**config.mk**
```make
export PLATFORM = ihp-sg13g2
export DESIGN_NAME = dbus_timer
export DESIGN_NICKNAME = d
export VERILOG_FILES = /design/src/rtl/dbus_timer.sv
export SDC_FILE = /design/constraint.sdc
export NUM_CORES = 1
export LEC_CHECK = 0
export ABC_AREA = 1
export BUFFER_PORTS_ARGS = -buffer_cell sg13g2_buf_4
export CORE_UTILIZATION = 58
export CTS_CLUSTER_SIZE = 6
export DETAILED_ROUTE_END_ITERATION = 10
export GPL_TIMING_DRIVEN = 0
export PLACE_DENSITY = 0.78
export SYNTH_ARGS = -nofsm -noshare
export SYNTH_HDL_FRONTEND = slang
export SYNTH_SLANG_ARGS = --single-unit
```
**constraint.sdc**
```tcl
create_clock -name clk -period 3.3 [get_ports clk]
set_input_delay 0.33 -clock clk [delete_from_list [all_inputs] [get_ports clk]]
set_output_delay 0.33 -clock clk [all_outputs]
set_load 0.02 [all_outputs]
```
**src/rtl/dbus_timer.sv**
```systemverilog
// Memory-mapped down-counting timer on the CPU data bus with a prescaler, auto-reload and level interrupt.
// Zero-wait combinational read; register writes and timer state update on the rising clock edge.
module dbus_timer #(
    parameter logic [31:0] BASE_ADDR = 32'hFFFF_0000
) (
    input  logic        clk,
    input  logic        rst,
    input  logic [31:0] addr,
    input  logic [31:0] wdata,
    input  logic [3:0]  wren,
    output logic [31:0] rdata,
    output logic        irq
);

    localparam logic [1:0] S_IDLE = 2'd0;
    localparam logic [1:0] S_RUN  = 2'd1;
    localparam logic [1:0] S_DONE = 2'd2;

    logic [1:0]  state;
    logic        ctrl_en;
    logic        ctrl_auto;
    logic        ctrl_ie;
    logic [15:0] prescale;
    logic [31:0] load;
    logic [31:0] count;
    logic        exp_flag;
    logic [15:0] pcnt;

    logic        sel;
    logic [2:0]  off;
    logic        wr_ctrl;
    logic        wr_pre;
    logic        wr_load;
    logic        clr_exp;
    logic        start;
    logic        stop;
    logic        tick;
    logic        expire;
    logic [31:0] pre_merged;
    logic [31:0] load_merged;
    logic        unused_bits;

    function automatic logic [31:0] lane_merge(input logic [31:0] old_val,
                                               input logic [31:0] new_val,
                                               input logic [3:0]  be);
        logic [31:0] res;
        for (int i = 0; i < 4; i++) begin
            res[8*i +: 8] = be[i] ? new_val[8*i +: 8] : old_val[8*i +: 8];
        end
        return res;
    endfunction

    always_comb begin
        sel         = (addr[31:5] == BASE_ADDR[31:5]);
        off         = addr[4:2];
        wr_ctrl     = sel && (off == 3'd0) && wren[0];
        wr_pre      = sel && (off == 3'd1);
        wr_load     = sel && (off == 3'd2);
        clr_exp     = sel && (off == 3'd4) && wren[0] && wdata[0];
        start       = wr_ctrl && wdata[0] && !ctrl_en;
        stop        = wr_ctrl && !wdata[0] && ctrl_en;
        // A software stop on the same edge suppresses the tick entirely.
        tick        = (state == S_RUN) && !stop && (pcnt == prescale);
        expire      = tick && (count == 32'd0);
        pre_merged  = lane_merge({16'h0000, prescale}, wdata, wren);
        load_merged = lane_merge(load, wdata, wren);
        unused_bits = ^{addr[1:0], pre_merged[31:16]};
    end

    always_ff @(posedge clk) begin
        if (rst) begin
            state     <= S_IDLE;
            ctrl_en   <= 1'b0;
            ctrl_auto <= 1'b0;
            ctrl_ie   <= 1'b0;
            prescale  <= 16'h0000;
            load      <= 32'h0000_0000;
            count     <= 32'h0000_0000;
            exp_flag  <= 1'b0;
            pcnt      <= 16'h0000;
        end else begin
            if (wr_ctrl) begin
                ctrl_en   <= wdata[0];
                ctrl_auto <= wdata[1];
                ctrl_ie   <= wdata[2];
            end else if (expire && !ctrl_auto) begin
                ctrl_en <= 1'b0;
            end

            if (wr_pre) begin
                prescale <= pre_merged[15:0];
            end
            if (wr_load) begin
                load <= load_merged;
            end

            if (expire) begin
                exp_flag <= 1'b1;
            end else if (clr_exp) begin
                exp_flag <= 1'b0;
            end

            if (start) begin
                count <= load;
                pcnt  <= 16'h0000;
                state <= S_RUN;
            end else if (stop) begin
                state <= S_IDLE;
            end else if (state == S_RUN) begin
                if (tick) begin
                    pcnt <= 16'h0000;
                    if (count != 32'd0) begin
                        count <= count - 32'd1;
                    end else if (ctrl_auto || wr_ctrl) begin
                        // A CTRL write keeping EN=1 overrides the hardware clear, so keep counting.
                        count <= load;
                    end else begin
                        state <= S_DONE;
                    end
                end else begin
                    pcnt <= pcnt + 16'd1;
                end
            end
        end
    end

    always_comb begin
        rdata = 32'h0000_0000;
        if (sel) begin
            case (off)
                3'd0:    rdata = {29'd0, ctrl_ie, ctrl_auto, ctrl_en};
                3'd1:    rdata = {16'h0000, prescale};
                3'd2:    rdata = load;
                3'd3:    rdata = count;
                3'd4:    rdata = {31'd0, exp_flag};
                default: rdata = 32'h0000_0000;
            endcase
        end
    end

    assign irq = exp_flag & ctrl_ie;

endmodule

```
==> metrics, run 1 <==
status=complete, but fails checks; violated checks=max-fanout violations; top cell type's share of synthesized area=44.46%; post-synthesis simple-gate area fraction=24.30%; yosys warns=1; critical path type=reg2reg; post-synth cell types=31; first-pass GRT wire length=41130 microns; Slew Viols, Final=0; Core Rows=36; Final Critical Period=3133 ps; antenna viol nets, final=0; top cells by count, synth=nand2_1, inv_1, o21ai_1; vias post-DR=6311; WL final=26250 microns; TNS Setup=0 ps; Post-DP Area=13590 sq um; Starting DRT DRC Count=472; pwr dens=199.3 nW/um^2; ANT cells=0; Post-Syn Instances=834; clock-pin slew on the worst setup and hold paths=30 ps; total power=0.002883 W; H-Tree Depth=4; Main synth FF type=dfrbpq_1; All-Layer GR Usage=11.79%; DR vias/cell=5.758; Root Driver=buf_8; Remaining DRCs=0; WP data required=3470 ps; Initial Util=59.54%; post-route cell area=14470 sq um; core area=18880 sq um; WP data arrival=3300 ps; most common cell in the synthesized netlist=nand2_1; vias in the first global route=6162; VDD IR max=0.003242 V; xor and xnor area share after synthesis=3.745%; Top Ports=103; TritonCTS buffer count=17; CTS tree=built; Setup violations, final=0; Well Taps=0; TritonCTS Sinks=102; MaxCap Viol Count=0; hold_ws=208.3 ps; Die Y=174.2 microns; Seq/Total Area, Yosys=44.46%; dpl hpwl=21200 microns; overall die area=30350 sq um; Hold Vio Cnt, Final=0; syn_area_per_cell=13.48 sq um; GRT overflow=0; Post-CTS Hold Buffers=0; GPL Wtd Cong=0.5591; Worst-Skew Late Latency=290 ps; largest cells by area after synthesis=dfrbpq_1, o21ai_1, nand2_1; Max transition margin=74.24%; Synth area leader=dfrbpq_1; Die Span X=174.2 microns; Slew @ Worst Pin=646.0 ps; element type at the critical path end=register; Compound-Gate Fraction of Synth Area=18.36%; fillers=892; Leak Pwr=359.1 nW; antenna violations before repair=0; largest family of logic cells by synthesized area=simple AND/OR/NAND/NOR gates; Routed wire per std cell=23.95 microns; worst-case clock buffer depth=2; worst reg2reg path depth=23; Fmax=319.1 MHz; IO buf count=97; Mapped Area=11240 sq um; max-fanout violation count=1; flop and latch count out of synthesis=102; Fin Clk Skew=3.306 ps; final worst-path cycle share=94.95%; Worst setup SP type=register; maximum fanout along the worst path=8; worst hold stages=3; Pre-antenna DRT Iters=4; fin util=76.63%; post-synthesis mux area share=0%; Synth-to-Final Area Change=28.70%; Hold WC Path Type=in2reg; nets@finish=1158; fraction of layout cells with a size suffix above 1=13.32%; largest net degree at the start of global routing=17
==> layer usage <==
metal / GRT usage [%] / up-vias / wire length, microns
Metal4: 0.6865 / 0 / 1741
Metal5: 0 / - / 0
Metal1: - / 3280 / -
Metal2: 31.01 / 2782 / 13740
Metal3: 17.20 / 249 / 10770
==> placed cells by master (no fill, tap or decap), drive strengths merged, types with 6 or more instances in the layout <==
cell type,count
xor2,9
buf,187
nor4,7
nor3,41
nor2b,11
dfrbpq,102
nand3,36
a21oi,94
nand2,128
tiehi,102
o21ai,108
a22oi,20
nor2,68
nand2b,6
inv,129
nand4,19
xnor2,20
==> stage by stage <==
step / worst slack [ps] / std cells
final: 166.6 / 1096
after floorplan: 846.7 / 935
after detailed placement: -265.8 / 1061
after global routing: -3.132 / 1096
after CTS: 34.20 / 1091
after global placement: 352.1 / 1032
==> final cells by class <==
class | instances | area, sq um | share of cell area [%]
tie | 102 | 740.3 | 5.117
clock buffer | 17 | 749.3 | 5.180
multi-input combinational | 576 | 5216 | 36.06
timing repair buffer | 134 | 1687 | 11.66
inverter | 119 | 651.4 | 4.503
clock inverter | 10 | 54.43 | 0.3763
buffer | 36 | 368.3 | 2.546
sequential | 102 | 4999 | 34.55
==> timing repair <==
item	in CTS	in global routing
endpoints found under the setup margin	26	23
resized for setup	1	6
pin swaps	4	8
setup buffers	3	5
==> worst max-delay path, cell delays in order (launching register included) <==
cell,delay [ps]
dfrbpq_1,220
nor2_2,100
nand4_1,180
nor3_2,170
nand4_1,190
nor3_2,120
nand3_1,170
nor3_2,170
nand3_1,170
nor3_2,100
nand3_1,150
nor3_2,120
nand4_1,120
buf_4,110
buf_2,120
nor2b_2,100
nor2_2,60
buf_8,80
buf_2,140
buf_8,110
buf_2,130
nand2_1,70
a21oi_1,40
nor2_1,60
==> cell families after synthesis <==
group / after synthesis
AND/OR/NAND/NOR: 324
AO/OA/AOI/OAI: 223
buffers and inverters: 155
flip-flops: 102
XOR/XNOR: 29
other: 1
==> worst paths after layout <==
| path | start | end | slack, ps |
|---|---|---|---|
| worst max register to register | count[1] | count[19] | 170 |
| worst max-delay path | count[1] | count[19] | 170 |
| worst min register to register | load[24] | load[24] | 300 |
| worst min-delay path | wdata[2] | ctrl_ie | 210 |
==> flip-flops by register name, indices dropped and copies added (netlist names) <==
signal and flops:
count 32, load 32, pcnt 16, prescale 16, state 2, ctrl_auto 1
ctrl_en 1, ctrl_ie 1, exp_flag 1
==> report_power, final <==
| part | total, W | internal (W) | switching (W) |
|---|---|---|---|
| combinational | 0.000104 | 0.0000458 | 0.0000581 |
| clock | 0.00111 | 0.000734 | 0.000371 |
| sequential | 0.00167 | 0.00167 | 0.000000000000404 |
Note: power is estimated with default switching activity, not from simulation.
==> inputs of run 2 (changes only) <==
==> constraint.sdc (replaced) <==
create_clock -name clk -period 3.3 [get_ports clk]
set_input_delay 0.66 -clock clk [delete_from_list [all_inputs] [get_ports clk]]
set_output_delay 0.66 -clock clk [all_outputs]
set_load 0.02 [all_outputs]
==> run 2 against run 1 <==
The run still ends with max-fanout violations unresolved. Largest power group unchanged. Fmax shrank 0.60%. Sequential share of layout area barely moved. First-iteration DRC count decreased by 0.64%. Power hardly changed. Highest routed layer is now Metal5. Critical endpoint is now rdata[14]. Critical path type is now in2out.
==> metrics, run 2 (synthesis results as in run 1) <==
GRT overflow=0; Internal Power=0.002453 W; most common cell after layout, fill and taps aside=inv_1; launch point of the worst path=addr[16]; violated checks=max-fanout violations; Initial Util=59.54%; core area=18880 sq um; most frequent cells in the layout=inv_1, nand2_1, o21ai_1, tiehi; Net Sw Power=0.0004313 W; TritonCTS Sinks=102; Worst-Skew Late Latency=290 ps; combinational share of power=3.6%; max-fanout violation count=1; vias post-DR=6332; nets@finish=1157; IO buf count=97; TNS Setup=0 ps; Routed wire per std cell=24.00 microns; largest net degree at the start of global routing=17; vias in the first global route=6162; Die Y=174.2 microns; worst-case clock buffer depth=2; dpl hpwl=21200 microns; Top Ports=103; FF-to-FF setup slack=230 ps; Leak Pwr=358.9 nW; Fmax=317.2 MHz; H-Tree Depth=4; worst reg2reg path depth=23; first-pass GRT wire length=41130 microns; clock-pin slew on the worst setup and hold paths=30 ps; status=complete, but fails checks; maximum fanout along the worst path=8; Starting DRT DRC Count=469; Regs by FF count=count: 32 flops, load: 32 flops; sequential share of power=58.0%; Critical R2R Capture=count[19]; ANT cells=0; Final Critical Period=3152 ps; Fin Clk Skew=4.171 ps; Pre-antenna DRT Iters=4; pwr dens=199.3 nW/um^2; Remaining DRCs=0; Die Span X=174.2 microns; WP data arrival=2490 ps; antenna violations before repair=0; element type at the critical path end=output pin; Worst setup SP type=primary input; WP data required=2640 ps; critical path type=in2out; crit path to=rdata[14]; All-Layer GR Usage=11.79%; Hold WC Path Type=reg2reg; CTS tree=built; fillers=889; switching part of the total=14.95%; TritonCTS buffer count=17; Clock Power Share=38.4%; Slew @ Worst Pin=644.0 ps; Slew Viols, Final=0; MaxCap Viol Count=0; Root Driver=buf_8; Well Taps=0; overall die area=30350 sq um; Core Rows=36; Critical R2R Launch=count[1]; VDD IR max=0.002762 V; Max transition margin=74.32%; Synth-to-Final Area Change=28.78%; fraction of layout cells with a size suffix above 1=13.52%; Setup violations, final=0; DR vias/cell=5.783; final worst-path cycle share=95.52%; WL final=26280 microns; GPL Wtd Cong=0.5591; fin util=76.68%; Hold Vio Cnt, Final=0; antenna viol nets, final=0
-- run 2: cell count changes in the layout (fill, tap and decap cells not counted) --
cell / delta
nor3_1: -1
buf_4: +1
nor3_2: +1
nand2_2: +1
nand2_1: -1
buf_1: -1
buf_2: -1
-- run 2: per-stage QoR --
step	instance area [sq um]	total power, W	hold WS (ps)	worst slack [ps]	cells
floorplan	11970	0.001725	276.1	846.7	935
global placement	13380	0.001785	291.2	168.3	1032
detailed placement	13590	0.001789	300.9	-265.8	1061
CTS	14420	0.002889	307.7	34.20	1091
global route	14480	0.002945	319.5	-0.8409	1095
finish	14480	0.002885	303.6	147.8	1095
-- run 2: routing by layer --
layer / part of all wire (%) / GRT usage [%] / routed length (microns) / vias up
Metal1: - / - / - / 3276
Metal2: 52 / 31.01 / 13680 / 2797
Metal3: 41 / 17.20 / 10710 / 255
Metal4: 7.1 / 0.6865 / 1866 / 4
Metal5: 0.072 / 0 / 19 / -
-- run 2: final cells by class --
type | count | area, sq um | area share [%]
multi-input cells | 576 | 5227 | 36.11
flip-flops and latches | 102 | 4999 | 34.53
repair buffers | 133 | 1686 | 11.64
clock buffers | 17 | 749.3 | 5.177
tie cells | 102 | 740.3 | 5.114
inverters | 119 | 651.4 | 4.500
plain buffers | 36 | 368.3 | 2.544
clock inverters | 10 | 54.43 | 0.3760
-- run 2: repair_timing --
item                                    4_1_cts  5_1_grt
hold buffers                                  0        0
endpoints found under the setup margin       26       32
gates resized for setup                       1        9
setup buffers                                 3        4
pin swaps                                     4        8
hold endpoints to repair                      0        0
-- run 2: worst max-delay path, stage by stage --
cell and delay (ps):
buf_4 70, nand2_1 50, inv_1 40, nand3_1 80
nor4_1 210, nand2_2 200, nor2_1 90, buf_1 90
buf_1 190, buf_1 170, buf_1 230, a22oi_1 180
o21ai_1 90, buf_4 140
-- run 2: power groups by stage --
stage	Combinational [W]	Clock (W)	Sequential, W
2_1_floorplan	0.0000363	0	0.00169
3_3_place_gp	0.0000959	0	0.00169
3_5_place_dp	0.000101	0	0.00169
4_1_cts	0.000101	0.00111	0.00167
5_1_grt	0.000115	0.00116	0.00167
6_report	0.000104	0.00111	0.00167
-- run 2: worst min-delay path by stage --
| stage | start | endpoint | slack, ps | depth (start not counted) |
|---|---|---|---|---|
| 3_3_place_gp | load[19] | load[19] | 290 | 2 |
| 4_1_cts | load[21] | count[21] | 310 | 2 |
| 2_1_floorplan | load[28] | load[28] | 280 | 2 |
| 5_1_grt | load[12] | load[12] | 320 | 2 |
| 3_5_place_dp | load[24] | load[24] | 300 | 2 |
| 6_report | load[24] | load[24] | 300 | 2 |
==> inputs of run 3 (changes only) <==
- PLACE_DENSITY: 0.78 -> 0.82
==> run 3 against run 2 <==
The flow still finishes with violations (max-fanout violations). Critical path depth stayed put. Clock skew is 3.6 ps higher. Non-clock buffer count is 6 higher. Hold slack better by 0.69 ps. Design area is 0.33% higher. Final cell count is 0.55% higher. Count of clock-buffer cells in the layout stayed put. Flip-flop and latch count stayed put. Largest cell class unchanged.
==> metrics, run 3 (synthesis results as in run 1) <==
core area=18880 sq um; most frequent cells in the layout=inv_1, nand2_1, o21ai_1, buf_4, tiehi; antenna violations before repair=0; post-route cell area=14520 sq um; vias post-DR=6247; Critical R2R Launch=count[1]; Worst-Skew Late Latency=300 ps; worst reg2reg path depth=24; All-Layer GR Usage=12.01%; PnR worst setup slack=182.6 ps; Fin Clk Skew=7.744 ps; GRT overflow=0; IO buf count=97; nets@finish=1163; fraction of layout cells with a size suffix above 1=13.62%; Die Y=174.2 microns; Die Span X=174.2 microns; MaxCap Viol Count=0; Core Rows=36; pwr dens=198.7 nW/um^2; critical path's slowest cell=nor4_1; CP max stage delay=240 ps; Setup violations, final=0; dpl hpwl=21180 microns; Slew Viols, Final=0; GPL Wtd Cong=0.5919; Critical R2R Capture=count[31]; element type at the critical path end=output pin; Final Critical Period=3117 ps; startpoint of the worst hold path=load[4]; Synth-to-Final Area Change=29.20%; Most Crowded Layer GR=Metal2; antenna viol nets, final=0; vias in the first global route=6364; Metal4 usage in global routing=0.9551%; Well Taps=0; clock-pin slew on the worst setup and hold paths=30 ps; CP bufs+invs=7; WL final=26620 microns; TritonCTS Sinks=102; Root Driver=buf_8; Starting DRT DRC Count=373; cell chain of the critical path=buf_4, nand2_1, inv_1, nand3_1, nor4_1, nand2_2, nor2_1, buf_1, buf_1, buf_1, buf_1, a22oi_1, o21ai_1, buf_4; overall die area=30350 sq um; global-route Metal2 utilization=29.44%; Top Family by Delay on Critical Path=buffers and inverters; WP data required=2640 ps; TNS Setup=0 ps; most common cell after layout, fill and taps aside=inv_1; ANT cells=0; Top Ports=103; final worst-path cycle share=94.47%; worst-case clock buffer depth=2; Initial Util=59.54%; Fmax=320.8 MHz; Regs by FF count=count: 32 flops, load: 32 flops; Max transition margin=78.50%; largest net degree at the start of global routing=17; critical path type=in2out; DR vias/cell=5.674; Pre-antenna DRT Iters=4; Post-DP Area=13590 sq um; worst hold stages=2; TritonCTS buffer count=17; hold_ws=304.3 ps; Setup WS pre-CTS=-372.7 ps; CP dominant cell by count=buf_1; first-pass GRT wire length=41700 microns; FF-to-FF setup slack=260 ps; Remaining DRCs=0; WP data arrival=2460 ps; maximum fanout along the worst path=8; Worst setup SP type=primary input; H-Tree Depth=4; Hold EP=load[4]; routing usage on Metal3=18.95%; Leak Pwr=352.8 nW; violated checks=max-fanout violations; max-fanout violation count=1; Routed wire per std cell=24.18 microns; status=complete, but fails checks; VDD IR max=0.005654 V; Slew @ Worst Pin=539.2 ps; Hold Vio Cnt, Final=0; CTS tree=built; Hold WC Path Type=reg2reg
==> run 3: cell count changes in the layout (fill, tap and decap cells not counted), sizes merged <==
cell  delta
buf      +6
==> run 3: area by class of cell <==
class | count | area, sq um
multi-input combinational | 576 | 5220
sequential | 102 | 4999
fill | 900 | 4355
timing repair buffer | 139 | 1740
clock buffer | 17 | 749.3
tie | 102 | 740.3
inverter | 119 | 651.4
buffer | 36 | 368.3
clock inverter | 10 | 54.43
==> run 3: stage by stage <==
stage          total power (W)  utilization [%]  instances
6_report              0.002886            76.93       1101
5_1_grt               0.002956            76.93       1101
4_1_cts               0.002896            76.54       1094
3_5_place_dp          0.001788            72.00       1061
3_3_place_gp          0.001784            70.89       1032
2_1_floorplan         0.001725                -        935
==> run 3: how the worst max path moves through the flow <==
stage,slack [ps],from,endpoint,cells past startpoint
2_1_floorplan,850,count[0],count[20],19
3_3_place_gp,150,addr[16],pcnt[7],19
3_5_place_dp,-370,count[0],count[5],22
4_1_cts,20,count[0],count[14],23
5_1_grt,-20,count[1],count[1],24
6_report,180,addr[16],rdata[8],14
==> run 3: worst register-to-register path, delay by kind of cell (launching register included) <==
family / cells / stage delay, ps
buffers and inverters: 8 / 840
AO/OA/AOI/OAI: 1 / 110
AND/OR/NAND/NOR: 15 / 1730
flip-flops: 1 / 230
==> run 3: where the power goes <==
group          internal, W       switching, W  total [W]
Combinational    0.0000458          0.0000576   0.000103
Sequential         0.00167  0.000000000000421    0.00167
Clock             0.000735           0.000375    0.00111
==> run 3: per-layer routing <==
layer	vias up	wire, microns
Metal2	2736	13130
Metal1	3287	-
Metal5	-	105
Metal3	211	11870
Metal4	13	1517
==> run 3: repair_timing <==
action | CTS | global route
pin swaps | 4 | 6
setup endpoints to repair | 26 | 36
resized for setup | 1 | 9
hold buffers | 0 | 0
setup buffers | 6 | 7
